`config.mk`:
```
export PLATFORM = ihp-sg13g2
export DESIGN_NAME = dmem_arbiter
export DESIGN_NICKNAME = d
export VERILOG_FILES = /design/src/rtl/dmem_pkg.sv /design/src/rtl/dmem_rr_pick.sv /design/src/rtl/dmem_arbiter.sv
export SDC_FILE = /design/constraint.sdc
export NUM_CORES = 1
export LEC_CHECK = 0
export ABC_CLOCK_PERIOD_IN_PS = 1300
export CELL_PAD_IN_SITES_DETAIL_PLACEMENT = 0
export CELL_PAD_IN_SITES_GLOBAL_PLACEMENT = 1
export CORE_ASPECT_RATIO = 0.8
export CORE_MARGIN = 17
export CORE_UTILIZATION = 45
export DETAILED_ROUTE_END_ITERATION = 8
export DONT_BUFFER_PORTS = 1
export PLACE_DENSITY = 0.77
export SETUP_SLACK_MARGIN = 0.05
export SLEW_MARGIN = 15
export SYNTH_ARGS = -nofsm -noshare
export SYNTH_HDL_FRONTEND = slang
export SYNTH_HIERARCHICAL = 1
export SYNTH_SLANG_ARGS = --single-unit
```
`constraint.sdc`:
```
create_clock -name clk -period 1.3 [get_ports clk]
set_input_delay 0.26 -clock clk [delete_from_list [all_inputs] [get_ports clk]]
set_output_delay 0.26 -clock clk [all_outputs]
set_load 0.03 [all_outputs]
```
`src/rtl/dmem_pkg.sv`:
```
// Shared types and constants for the data-memory arbiter.
package dmem_pkg;

    localparam int WORD_W = 32;

    typedef enum logic {
        IDLE   = 1'b0,
        ACCESS = 1'b1
    } state_t;

    typedef enum logic {
        CORE  = 1'b0,
        DEBUG = 1'b1
    } req_id_t;

endpackage

```
`src/rtl/dmem_rr_pick.sv`:
```
// Two-way selector: debug has strict priority while the core is halted,
// otherwise contention alternates based on the previous winner.
module dmem_rr_pick
    import dmem_pkg::*;
(
    input  logic       [1:0] reqs,        // bit 0 = core, bit 1 = debug
    input  logic             dbg_halted,
    input  req_id_t          last_winner,
    output logic       [1:0] grant        // one-hot, same bit order as reqs
);

    // Combinational pick of at most one requester.
    always_comb begin
        grant = 2'b00;
        if (dbg_halted) begin
            // A halted core is never served; only the debug port may win.
            grant = {reqs[1], 1'b0};
        end else if (reqs[0] && reqs[1]) begin
            grant = (last_winner == DEBUG) ? 2'b01 : 2'b10;
        end else if (reqs[0]) begin
            grant = 2'b01;
        end else if (reqs[1]) begin
            grant = 2'b10;
        end
    end

endmodule

```
`src/rtl/dmem_arbiter.sv`:
```
// Arbitrates core and debug ports onto a single-ported data memory.
// One transaction takes two cycles: grant in IDLE, memory access in ACCESS;
// the response is registered at the end of ACCESS.
module dmem_arbiter
    import dmem_pkg::*;
#(
    parameter int MEM_WORDS = 32
) (
    input  logic        clk,
    input  logic        rst,
    input  logic        c_req,
    input  logic        c_we,
    input  logic [31:0] c_addr,
    input  logic [31:0] c_wdata,
    output logic        c_gnt,
    output logic        c_rvalid,
    output logic        c_err,
    output logic [31:0] c_rdata,
    input  logic        d_req,
    input  logic        d_we,
    input  logic [31:0] d_addr,
    input  logic [31:0] d_wdata,
    output logic        d_gnt,
    output logic        d_rvalid,
    output logic        d_err,
    output logic [31:0] d_rdata,
    input  logic        dbg_halted,
    output logic        mem_read,
    output logic        mem_write,
    output logic [31:0] mem_addr,
    output logic [31:0] write_data,
    input  logic [31:0] mem_out
);

    localparam logic [29:0] MEM_WORDS_W = 30'(MEM_WORDS);

    state_t              state_reg;
    req_id_t             last_winner_reg;
    req_id_t             cmd_id_reg;
    logic                cmd_we_reg;
    logic                cmd_err_reg;
    logic [WORD_W-1:0]   cmd_addr_reg;
    logic [WORD_W-1:0]   cmd_wdata_reg;

    logic [1:0]          reqs;
    logic [1:0]          pick;
    logic [1:0]          grant;
    req_id_t             win_id;
    logic                win_we;
    logic [WORD_W-1:0]   win_addr;
    logic [WORD_W-1:0]   win_wdata;
    logic                win_err;
    logic                access_live;

    logic                rvalid_reg [2];
    logic                err_reg    [2];
    logic [WORD_W-1:0]   rdata_reg  [2];

    assign reqs = {d_req, c_req};

    dmem_rr_pick u_pick (
        .reqs        (reqs),
        .dbg_halted  (dbg_halted),
        .last_winner (last_winner_reg),
        .grant       (pick)
    );

    // Grants only exist in IDLE and never while reset is held.
    assign grant = (state_reg == IDLE && !rst) ? pick : 2'b00;
    assign c_gnt = grant[0];
    assign d_gnt = grant[1];

    assign win_id    = grant[1] ? DEBUG : CORE;
    assign win_we    = grant[1] ? d_we    : c_we;
    assign win_addr  = grant[1] ? d_addr  : c_addr;
    assign win_wdata = grant[1] ? d_wdata : c_wdata;
    // Misaligned or out-of-range accesses never reach the memory.
    assign win_err   = (win_addr[1:0] != 2'b00) || (win_addr[31:2] >= MEM_WORDS_W);

    // Memory is only driven in a live ACCESS cycle; a reset in ACCESS kills it.
    assign access_live = (state_reg == ACCESS) && !rst;
    assign mem_read    = access_live && !cmd_we_reg && !cmd_err_reg;
    assign mem_write   = access_live &&  cmd_we_reg && !cmd_err_reg;
    assign mem_addr    = access_live ? {2'b00, cmd_addr_reg[31:2]} : '0;
    assign write_data  = access_live ? cmd_wdata_reg : '0;

    // Arbitration FSM: capture the winner's command at the grant edge.
    always_ff @(posedge clk) begin
        if (rst) begin
            state_reg       <= IDLE;
            last_winner_reg <= DEBUG;
            cmd_id_reg      <= CORE;
            cmd_we_reg      <= 1'b0;
            cmd_err_reg     <= 1'b0;
            cmd_addr_reg    <= '0;
            cmd_wdata_reg   <= '0;
        end else begin
            case (state_reg)
                IDLE: begin
                    if (grant != 2'b00) begin
                        cmd_id_reg      <= win_id;
                        cmd_we_reg      <= win_we;
                        cmd_err_reg     <= win_err;
                        cmd_addr_reg    <= win_addr;
                        cmd_wdata_reg   <= win_wdata;
                        last_winner_reg <= win_id;
                        state_reg       <= ACCESS;
                    end
                end
                ACCESS: begin
                    state_reg <= IDLE;
                end
                default: begin
                    state_reg <= IDLE;
                end
            endcase
        end
    end

    // Per-port response registers: one-cycle rvalid, rdata held until the next response.
    for (genvar gi = 0; gi < 2; gi++) begin : g_resp
        localparam logic PORT_BIT = (gi == 1);

        // Register the response of the access that completes this cycle.
        always_ff @(posedge clk) begin
            if (rst) begin
                rvalid_reg[gi] <= 1'b0;
                err_reg[gi]    <= 1'b0;
                rdata_reg[gi]  <= '0;
            end else if (state_reg == ACCESS && cmd_id_reg == req_id_t'(PORT_BIT)) begin
                rvalid_reg[gi] <= 1'b1;
                err_reg[gi]    <= cmd_err_reg;
                rdata_reg[gi]  <= (cmd_err_reg || cmd_we_reg) ? '0 : mem_out;
            end else begin
                rvalid_reg[gi] <= 1'b0;
                err_reg[gi]    <= 1'b0;
            end
        end
    end

    assign c_rvalid = rvalid_reg[0];
    assign c_err    = err_reg[0];
    assign c_rdata  = rdata_reg[0];
    assign d_rvalid = rvalid_reg[1];
    assign d_err    = err_reg[1];
    assign d_rdata  = rdata_reg[1];

endmodule

```
==> results of run 1 <==
## final cells by class
type / count / area (sq um)
clock buffers: 49 / 1504
flip-flops and latches: 135 / 6615
fillers: 1268 / 9584
multi-input cells: 523 / 5300
repair buffers: 148 / 2321
clock inverters: 7 / 38.10
inverters: 7 / 50.80
tie cells: 137 / 994.3
## cells in the final DEF (no fill, tap or decap), types with 28 or more instances in the layout
cell and count:
nor3_1 45, buf_1 52, buf_16 28, buf_8 58, dfrbpq_1 134, nor2_1 118, mux2_1 62, o21ai_1 65
dlygate4sd3_1 31, nand2_1 96, tiehi 135, and2_2 62
## power breakdown
group	total, mW	switching (mW)	internal [mW]
combinational	1.03	0.536	0.497
clock	5.20	1.54	3.66
sequential	6.09	0.159	5.93
total	12.3	2.23	10.1
## how the worst min path moves through the flow
| stage | startpoint | endpoint | slack, ns | cells past startpoint |
|---|---|---|---|---|
| CTS | mem_out[19] | rdata_reg[1][19]$_SDFFCE_PN0P_ | 0.003 | 2 |
| global placement | cmd_addr_reg[30]$_SDFFE_PP0P_ | cmd_addr_reg[30]$_SDFFE_PP0P_ | 0.30 | 2 |
| finish | mem_out[25] | rdata_reg[0][25]$_SDFFCE_PN0P_ | 0.03 | 2 |
| global route | mem_out[26] | rdata_reg[0][26]$_SDFFCE_PN0P_ | 0.001 | 2 |
| floorplan | cmd_addr_reg[30]$_SDFFE_PP0P_ | cmd_addr_reg[30]$_SDFFE_PP0P_ | 0.29 | 2 |
| detailed placement | cmd_wdata_reg[3]$_SDFFE_PP0P_ | cmd_wdata_reg[3]$_SDFFE_PP0P_ | 0.30 | 2 |
## worst register-to-register path: cells and delay by family (launching register included)
kind | cells | stage delay (ns)
buffers and inverters | 6 | 0.43
flip-flops | 1 | 0.18
multiplexers | 1 | 0.15
AND/OR/NAND/NOR | 5 | 0.37
## timing repair
action                                  CTS  global route
resized for setup                       106            71
hold buffers                             27             4
setup buffers                            10            13
hold endpoints to repair                 61             6
cloned                                    0             0
pin swaps                                38            17
endpoints found under the setup margin  104           151
## routing by layer
layer   GRT usage [%]  vias to the layer above  routed length [microns]
Metal1              -                     2928                        -
Metal2          24.64                     2698                    16250
Metal3          16.95                      128                    14640
Metal4         0.2993                        4                      759
Metal5              0                        -                        2
## metrics by stage
stage | TNS (ns) | hold slack, ns | total power, mW
finish | -2.520 | 0.02562 | 12.32
global route | -6.693 | 0.001219 | 12.68
CTS | -4.004 | 0.002778 | 12.25
detailed placement | -1.255 | 0.3034 | 6.918
global placement | -0.07004 | 0.2987 | 6.892
floorplan | 0 | 0.2863 | 6.695
## logic make-up (layout without fill, tap and decap cells)
family | after synthesis | after routing | synth area share, %
flops | 135 | 135 | 54.10
simple gates | 391 | 391 | 26.02
mux | 62 | 62 | 9.203
other cells | 2 | 137 | 0.1187
compound gates | 70 | 70 | 5.254
buf+inv | 61 | 211 | 5.299
==> impl_metrics.py, run 1 <==
metrics = {
    "global_route": {
        "track_usage_pct": 10.26,
        "grt-ovfl-total": 0,
        "grt_pass1_wl_microns": 45940,
        "grt_max_degree": 23,
        "antenna_found_initial": 0,
        "grt_pass1_vias": 5993,
    },
    "synthesis": {
        "yosysTopAreaCellShare_pct": 54.10,
        "seq_area_frac_synth_pct": 54.10,
        "yosysWarnings": 4,
        "ys_ff_latch": 135,
        "syn_inst": 721,
        "netlist_top_cells_count": "135 x dfrbpq_1, 131 x nor2_1, 97 x nand2_1",
        "synth.distinct_cells": 27,
        "synth_most_common_cell": "dfrbpq_1",
        "avgSynthCellArea_sq_um": 16.95,
        "synth_area_leaders": "dfrbpq_1 54%, mux2_1 9.2%, nor2_1 7.8%",
        "ys.flop_type": "dfrbpq_1",
        "synth_area_leader_cell": "dfrbpq_1",
        "syn_area_sq_um": 12220,
    },
    "sta": {
        "max_freq_mhz": 725.7,
        "finalHoldViolCount": 0,
        "maxSlewViolCount": 0,
        "period_share_pct": 106.0,
        "rsz0062_at_grt": "yes",
        "worstMarginPinSlew_ns": 0.2383,
        "skew_ns": 0.009478,
        "setup_ws_ns": -0.07790,
        "final-setup-viol-count": 59,
        "drv_fanout": 1,
        "max_slew_margin_pct": 90.50,
        "layout_min_cycle_time_ns": 1.378,
    },
    "route": {
        "wl_per_cell_microns": 31.46,
        "via_count": 5758,
        "routed_via_density": 5.724,
        "antenna_left": 0,
        "drtIter0Drc": 301,
        "wirelength_microns": 31650,
        "drc": 0,
        "firstDrtPassIters": 5,
    },
    "critical_path": {
        "cp_cell_sequence": "nor2b_2 -> buf_8 -> buf_8 -> and2_1 -> buf_8",
        "crit_end": "mem_addr[26]",
        "slowest_delay_ns": 0.18,
        "cp-startpoint": "state_reg$_SDFF_PP0_",
        "r2r_slack_ns": 0.04,
        "crit_path_end_kind": "output port",
        "r2r_cells": 12,
        "crit_buf_inv": 3,
        "crit_type": "reg -> out",
        "r2r-end": "cmd_wdata_reg[29]$_SDFFE_PP0P_",
        "cp.depth": 5,
        "crit_family": "buffers and inverters",
        "crit_top_cell": "buf_8",
        "r2r-start": "last_winner_reg$_SDFFE_PP1P_",
        "critPathMaxFanout": 7,
        "crit_arrival_ns": 1.12,
        "cp.required_ns": 1.04,
        "start_kind": "flip-flop",
        "cp_slowest_cell": "dfrbpq_2",
    },
    "placed_design": {
        "place_area_sq_um": 13650,
        "place_congestion": 0.6731,
        "place_ws_ns": -0.05748,
        "dpl.hpwl_microns": 23860,
        "place_inst": 889,
        "port_buffers": 0,
    },
    "power_and_ir_drop": {
        "p_leak_nw": 744.8,
        "ir_drop_mv": 12.14,
        "power.density_nw_per_um2": 732.5,
    },
    "floorplan": {
        "die_h_microns": 181.4,
        "taps": 0,
        "core_area_sq_um": 26410,
        "rows": 38,
        "die_width_microns": 218.3,
        "io_pins": 303,
        "dieArea_sq_um": 39600,
        "initial_core_util_pct": 46.29,
    },
    "hold_path": {
        "hold_class": "in -> reg",
    },
    "job": {
        "maxCapViolations": 0,
    },
    "clocking": {
        "clockRootBuffer": "buf_8",
        "cts_sinks": 135,
        "cts_tree": "built",
        "clock_path_buffers": 3,
        "ctsHtreeMaxLevel": 5,
        "clock_latency_ns": 0.37,
        "path_clk_slew_ns": 0.03,
        "cts_made_buffers": 49,
    },
    "final_layout": {
        "final_nets": 1168,
        "fin_util_pct": 63.71,
        "drive_above_1_share_pct": 22.27,
        "largest_register_ffs": 64,
        "finalNonFillerCells": 1006,
        "postLayoutCellArea_sq_um": 16820,
        "syn_to_final_growth_pct": 37.63,
        "antennaDiodeCount": 0,
    },
    "run_status": {
        "status": "finished, violations left",
        "failed_checks": "max-fanout violations, negative setup slack",
    },
}
Power figures use the tool's default switching activity.
==> run 2, diff against run 1 <==
--- a/config.mk
+++ b/config.mk
@@ -10,10 +10,10 @@
 export CELL_PAD_IN_SITES_GLOBAL_PLACEMENT = 1
 export CORE_ASPECT_RATIO = 0.8
 export CORE_MARGIN = 17
-export CORE_UTILIZATION = 45
+export CORE_UTILIZATION = 40
 export DETAILED_ROUTE_END_ITERATION = 8
 export DONT_BUFFER_PORTS = 1
-export PLACE_DENSITY = 0.77
+export PLACE_DENSITY = 0.69
 export SETUP_SLACK_MARGIN = 0.05
 export SLEW_MARGIN = 15
 export SYNTH_ARGS = -nofsm -noshare
==> run 2 against run 1 <==
  * The run ends with negative hold slack, max-fanout violations, negative setup slack unresolved
  * Clock skew increased by 0.0059 ns
  * Cell count down 2.5%
  * Clock-buffer cell count unchanged
  * Sequential power about the same
  * Global-route usage decreased by 1.3 points
  * Critical endpoint is now mem_addr[27]
  * Largest power group unchanged
  * Highest routed layer is now Metal4
==> impl_metrics.py, run 2 (same netlist as run 1, synthesis figures left out) <==
metrics = {
    "floorplan": {
        "die_h_microns": 190.4,
        "dieArea_sq_um": 43680,
        "initial_core_util_pct": 41.48,
        "io_pins": 303,
        "rows": 40,
        "die_width_microns": 229.4,
        "core_area_sq_um": 29470,
        "taps": 0,
    },
    "power_and_ir_drop": {
        "power.density_nw_per_um2": 749.3,
        "total_power_mw": 12.17,
        "ir_drop_mv": 9.120,
        "p_leak_nw": 953.8,
    },
    "final_layout": {
        "antennaDiodeCount": 0,
        "final_nets": 1143,
        "regArea_sq_um": 6617,
        "syn_to_final_growth_pct": 32.89,
        "multi_input_area_sq_um": 5108,
        "largest_register_ffs": 64,
        "fillerInstances": 1571,
        "final_common_cell": "tiehi",
        "fin_util_pct": 55.13,
        "layout_common_cells": "135 x tiehi, 133 x dfrbpq_1, 120 x nor2_1",
        "drive_above_1_share_pct": 20.08,
    },
    "route": {
        "wirelength_microns": 30430,
        "antenna_left": 0,
        "wl_per_cell_microns": 31.02,
        "firstDrtPassIters": 4,
        "routed_via_density": 5.663,
        "drc": 0,
        "via_count": 5555,
        "drtIter0Drc": 311,
    },
    "run_status": {
        "failed_checks": "negative hold slack, max-fanout violations, negative setup slack",
        "status": "finished, violations left",
    },
    "placed_design": {
        "port_buffers": 0,
        "dpl.hpwl_microns": 24320,
        "place_congestion": 0.6247,
        "place_ws_ns": -0.06350,
    },
    "clocking": {
        "clock_path_buffers": 3,
        "cts_sinks": 135,
        "cts_made_buffers": 49,
        "clock_latency_ns": 0.37,
        "path_clk_slew_ns": 0.02,
        "ctsHtreeMaxLevel": 5,
        "cts_tree": "built",
        "clockRootBuffer": "buf_8",
    },
    "global_route": {
        "antenna_found_initial": 0,
        "gr-max-usage-layer": "Metal2",
        "grt-ovfl-total": 0,
        "use_metal2_pct": 22.06,
        "grt_max_degree": 73,
        "track_usage_pct": 9.008,
        "grt_pass1_wl_microns": 45010,
        "grt_pass1_vias": 5957,
        "use_metal4_pct": 0,
        "metal3_usage_pct": 14.67,
    },
    "critical_path": {
        "cp_slowest_cell": "dfrbpq_2",
        "r2r_slack_ns": 0.03,
        "cp-startpoint": "state_reg$_SDFF_PP0_",
        "start_kind": "flip-flop",
        "r2r_cells": 9,
        "r2r-end": "cmd_err_reg$_SDFFE_PP0P_",
        "crit_type": "reg -> out",
        "crit_buf_inv": 3,
        "crit_arrival_ns": 1.13,
        "crit_family": "buffers and inverters",
        "cp_cell_sequence": "nor2b_2 -> buf_8 -> buf_4 -> and2_2 -> buf_8",
        "critPathMaxFanout": 7,
        "crit_top_cell": "buf_8",
        "cp.required_ns": 1.04,
        "crit_path_end_kind": "output port",
        "slowest_delay_ns": 0.18,
        "r2r-start": "state_reg$_SDFF_PP0_",
    },
    "sta": {
        "period_share_pct": 106.9,
        "worstMarginPinSlew_ns": 0.2908,
        "final-setup-viol-count": 62,
        "skew_ns": 0.01536,
        "rsz0062_at_grt": "yes",
        "setup_tns_ns": -3.431,
        "hold_ws_ns": -0.01403,
        "layout_min_cycle_time_ns": 1.390,
        "finalHoldViolCount": 36,
        "max_slew_margin_pct": 88.40,
        "max_freq_mhz": 719.6,
        "maxSlewViolCount": 0,
        "drv_fanout": 1,
        "setup_ws_ns": -0.08962,
    },
    "hold_path": {
        "hold_depth": 1,
        "hold_end": "cmd_we_reg$_SDFFE_PP0P_",
        "hold_class": "in -> reg",
        "hold_start": "rst",
    },
    "job": {
        "maxCapViolations": 0,
    },
}
[run 2: cell types whose count changed in the layout (fill, tap and decap cells not counted), sizes merged]
cell         delta
buf            -18
dlygate4sd3     -7
[run 2: area by class of cell]
type	instances	area share [%]
Inverter	7	0.3016
Clock buffer	49	9.259
Tie cell	137	6.121
Sequential cell	135	40.74
Clock inverter	7	0.2346
Multi-Input combinational cell	523	31.44
Timing Repair Buffer	123	11.91
[run 2: timing repair]
item / in CTS / in global routing
hold buffers: 21 / 3
endpoints found under the setup margin: 71 / 152
pin swaps: 16 / 3
hold endpoints to repair: 36 / 5
resized for setup: 95 / 27
setup buffers: 11 / 2
[run 2: power by group]
part	internal, mW	switching, mW
sequential	5.93	0.160
combinational	0.451	0.484
clock	3.66	1.49
total	10.0	2.13
[run 2: worst max-delay path by stage]
stage	endpoint	slack, ns	cells past startpoint
global placement	cmd_err_reg$_SDFFE_PP0P_	-0.05	10
finish	mem_addr[27]	-0.09	5
floorplan	cmd_err_reg$_SDFFE_PP0P_	0.16	10
global route	write_data[24]	-0.15	5
CTS	mem_addr[27]	-0.12	5
detailed placement	cmd_err_reg$_SDFFE_PP0P_	-0.06	9
[run 2: per-layer routing]
layer / routed length [microns] / vias to the layer above
Metal2: 16320 / 2585
Metal4: 383 / 0
Metal5: 0 / -
Metal3: 13720 / 88
Metal1: - / 2882
[run 2: worst reg2reg max path: stages, from the launching register on]
cell,delay [ns]
dfrbpq_2,0.18
buf_1,0.08
buf_2,0.08
buf_1,0.09
nor4_1,0.17
buf_2,0.13
a22oi_1,0.07
a221oi_1,0.17
buf_2,0.14
nor3_1,0.03
[run 2: metrics by stage]
stage	std cells	area, sq um
final	981	16240
after global routing	981	16240
after CTS	976	16070
after detailed placement	888	13650
after global placement	888	13650
after floorplan	856	13200
==> run 3, diff against run 2 <==
==> constraint.sdc (replaced) <==
create_clock -name clk -period 1.3 [get_ports clk]
set_input_delay 0.39 -clock clk [delete_from_list [all_inputs] [get_ports clk]]
set_output_delay 0.39 -clock clk [all_outputs]
set_load 0.03 [all_outputs]
==> run 3 against run 2 <==
  * The run ends with max-fanout violations, negative setup slack unresolved
  * Core utilization increased by 0.39 points
  * Cell count fell by 0.41%
  * Sequential share of layout area is 0.28 points lower
  * Die area unchanged
  * Sequential power barely moved
  * Clock skew shrank 0.011 ns
  * Non-clock buffer count decreased by 4
  * Clock-buffer cell count unchanged
  * Critical path type unchanged
  * Critical endpoint is now d_gnt
==> impl_metrics.py, run 3 (same netlist as run 1, synthesis figures left out) <==
metrics = {
    "hold_path": {
        "hold_depth": 1,
        "hold_end": "cmd_addr_reg[25]$_SDFFE_PP0P_",
        "hold_class": "in -> reg",
        "hold_start": "rst",
    },
    "route": {
        "wirelength_microns": 30780,
        "routed-wl-metal4_microns": 284,
        "wl_per_cell_microns": 31.50,
        "wl_metal3_microns": 14050,
        "drtIter0Drc": 198,
        "antenna_left": 0,
        "via_count": 5432,
        "firstDrtPassIters": 4,
        "routed_via_density": 5.560,
        "metal2_length_microns": 16440,
        "drc": 0,
    },
    "sta": {
        "skew_ns": 0.004768,
        "finalHoldViolCount": 0,
        "final-setup-viol-count": 94,
        "setup_ws_ns": -0.2477,
        "max_slew_margin_pct": 88.58,
        "maxSlewViolCount": 0,
        "period_share_pct": 119.1,
        "layout_min_cycle_time_ns": 1.548,
        "drv_fanout": 1,
        "setup_tns_ns": -13.48,
        "max_freq_mhz": 646.1,
        "rsz0062_at_grt": "yes",
        "worstMarginPinSlew_ns": 0.2863,
    },
    "clocking": {
        "cts_sinks": 135,
        "clock_latency_ns": 0.37,
        "cts_made_buffers": 49,
        "clockRootBuffer": "buf_8",
        "clock_path_buffers": 3,
        "ctsHtreeMaxLevel": 5,
        "cts_tree": "built",
        "path_clk_slew_ns": 0.02,
    },
    "final_layout": {
        "final_common_cell": "tiehi",
        "syn_to_final_growth_pct": 33.83,
        "layout_common_cells": "135 x tiehi, 133 x dfrbpq_1, 129 x nor2_1",
        "antennaDiodeCount": 0,
        "drive_above_1_share_pct": 20.16,
        "final_nets": 1139,
        "largest_register_ffs": 64,
        "fin_util_pct": 55.52,
    },
    "floorplan": {
        "taps": 0,
        "core_area_sq_um": 29470,
        "io_pins": 303,
        "rows": 40,
        "initial_core_util_pct": 41.48,
        "die_h_microns": 190.4,
        "die_width_microns": 229.4,
        "dieArea_sq_um": 43680,
    },
    "global_route": {
        "grt_pass1_wl_microns": 44770,
        "antenna_found_initial": 0,
        "grt_pass1_vias": 5917,
        "grt_max_degree": 73,
        "grt-ovfl-total": 0,
        "track_usage_pct": 9.121,
    },
    "critical_path": {
        "r2r_slack_ns": -0.10,
        "critPathMaxFanout": 2,
        "start_kind": "flip-flop",
        "crit_type": "reg -> out",
        "cp.required_ns": 0.91,
        "crit_arrival_ns": 1.16,
        "r2r_cells": 13,
        "r2r-end": "cmd_wdata_reg[28]$_SDFFE_PP0P_",
        "crit_path_end_kind": "output port",
        "r2r-start": "last_winner_reg$_SDFFE_PP1P_",
    },
    "power_and_ir_drop": {
        "ir_drop_mv": 12.78,
        "p_leak_nw": 955.9,
        "power.density_nw_per_um2": 750.7,
    },
    "placed_design": {
        "port_buffers": 0,
        "place_congestion": 0.6327,
        "dpl.hpwl_microns": 24490,
    },
    "run_status": {
        "failed_checks": "max-fanout violations, negative setup slack",
        "status": "finished, violations left",
    },
    "job": {
        "maxCapViolations": 0,
    },
}
## run 3: cell types whose count changed in the layout (fill, tap and decap cells not counted), moves of 5 or more
cell | before | now
buf_4 | 10 | 4
nor2_2 | 12 | 3
buf_16 | 23 | 33
buf_1 | 31 | 52
buf_2 | 24 | 17
nor2_1 | 120 | 129
and2_2 | 60 | 65
dlygate4sd3_1 | 24 | 0
and2_1 | 7 | 2
## run 3: layer usage
| metal | vias to the layer above | track usage, % | part of all wire (%) |
|---|---|---|---|
| Metal1 | 2872 | - | - |
| Metal4 | 0 | 0 | 0.92 |
| Metal3 | 58 | 15.41 | 46 |
| Metal5 | - | 0 | 0 |
| Metal2 | 2502 | 21.65 | 53 |
## run 3: final cells by class
type | count | area, sq um
multi-input combinational | 523 | 5109
clock inverter | 7 | 38.10
sequential | 135 | 6617
clock buffer | 49 | 1504
fill | 1549 | 13110
timing repair buffer | 119 | 2045
inverter | 7 | 50.80
tie | 137 | 994.3
## run 3: worst max path at each step
stage                                       startpoint                            end  slack, ns  depth (start not counted)
after floorplan                             dbg_halted       cmd_err_reg$_SDFFE_PP0P_       0.03                          9
after global placement                      dbg_halted  cmd_addr_reg[13]$_SDFFE_PP0P_      -0.22                          9
after detailed placement                    dbg_halted  cmd_addr_reg[19]$_SDFFE_PP0P_      -0.26                          9
after CTS                 last_winner_reg$_SDFFE_PP1P_                          d_gnt      -0.29                          8
after global routing      last_winner_reg$_SDFFE_PP1P_                          d_gnt      -0.35                          8
final                     last_winner_reg$_SDFFE_PP1P_                          d_gnt      -0.25                          8
## run 3: critical path, cell delays in order, from the launching register on
cell	delay [ns]
dfrbpq_2	0.18
nand3b_1	0.08
and2_2	0.11
nand2_2	0.07
inv_4	0.05
buf_16	0.08
buf_16	0.07
buf_16	0.07
buf_16	0.07
## run 3: metrics by stage
stage	cells	hold slack, ns	total power, mW	worst slack [ns]	instance area, sq um
floorplan	856	0.2861	6.716	0.03366	13410
global placement	894	0.3011	6.985	-0.2226	14010
detailed placement	895	0.3032	7.008	-0.2585	14010
CTS	977	0.08491	12.31	-0.2874	16100
global route	977	0.08463	12.67	-0.3535	16360
finish	977	0.08788	12.28	-0.2477	16360
## run 3: what timing repair did
action                                  4_1_cts  5_1_grt
hold endpoints to repair                      0        0
endpoints found under the setup margin      117      135
hold buffers                                  0        0
pin swaps                                    11        8
setup buffers                                27        6
cloned                                        0        0
resized for setup                            41       30
## run 3: power breakdown
part / switching (mW) / internal [mW]
combinational: 0.497 / 0.504
sequential: 0.158 / 5.93
clock: 1.53 / 3.66
total: 2.19 / 10.1
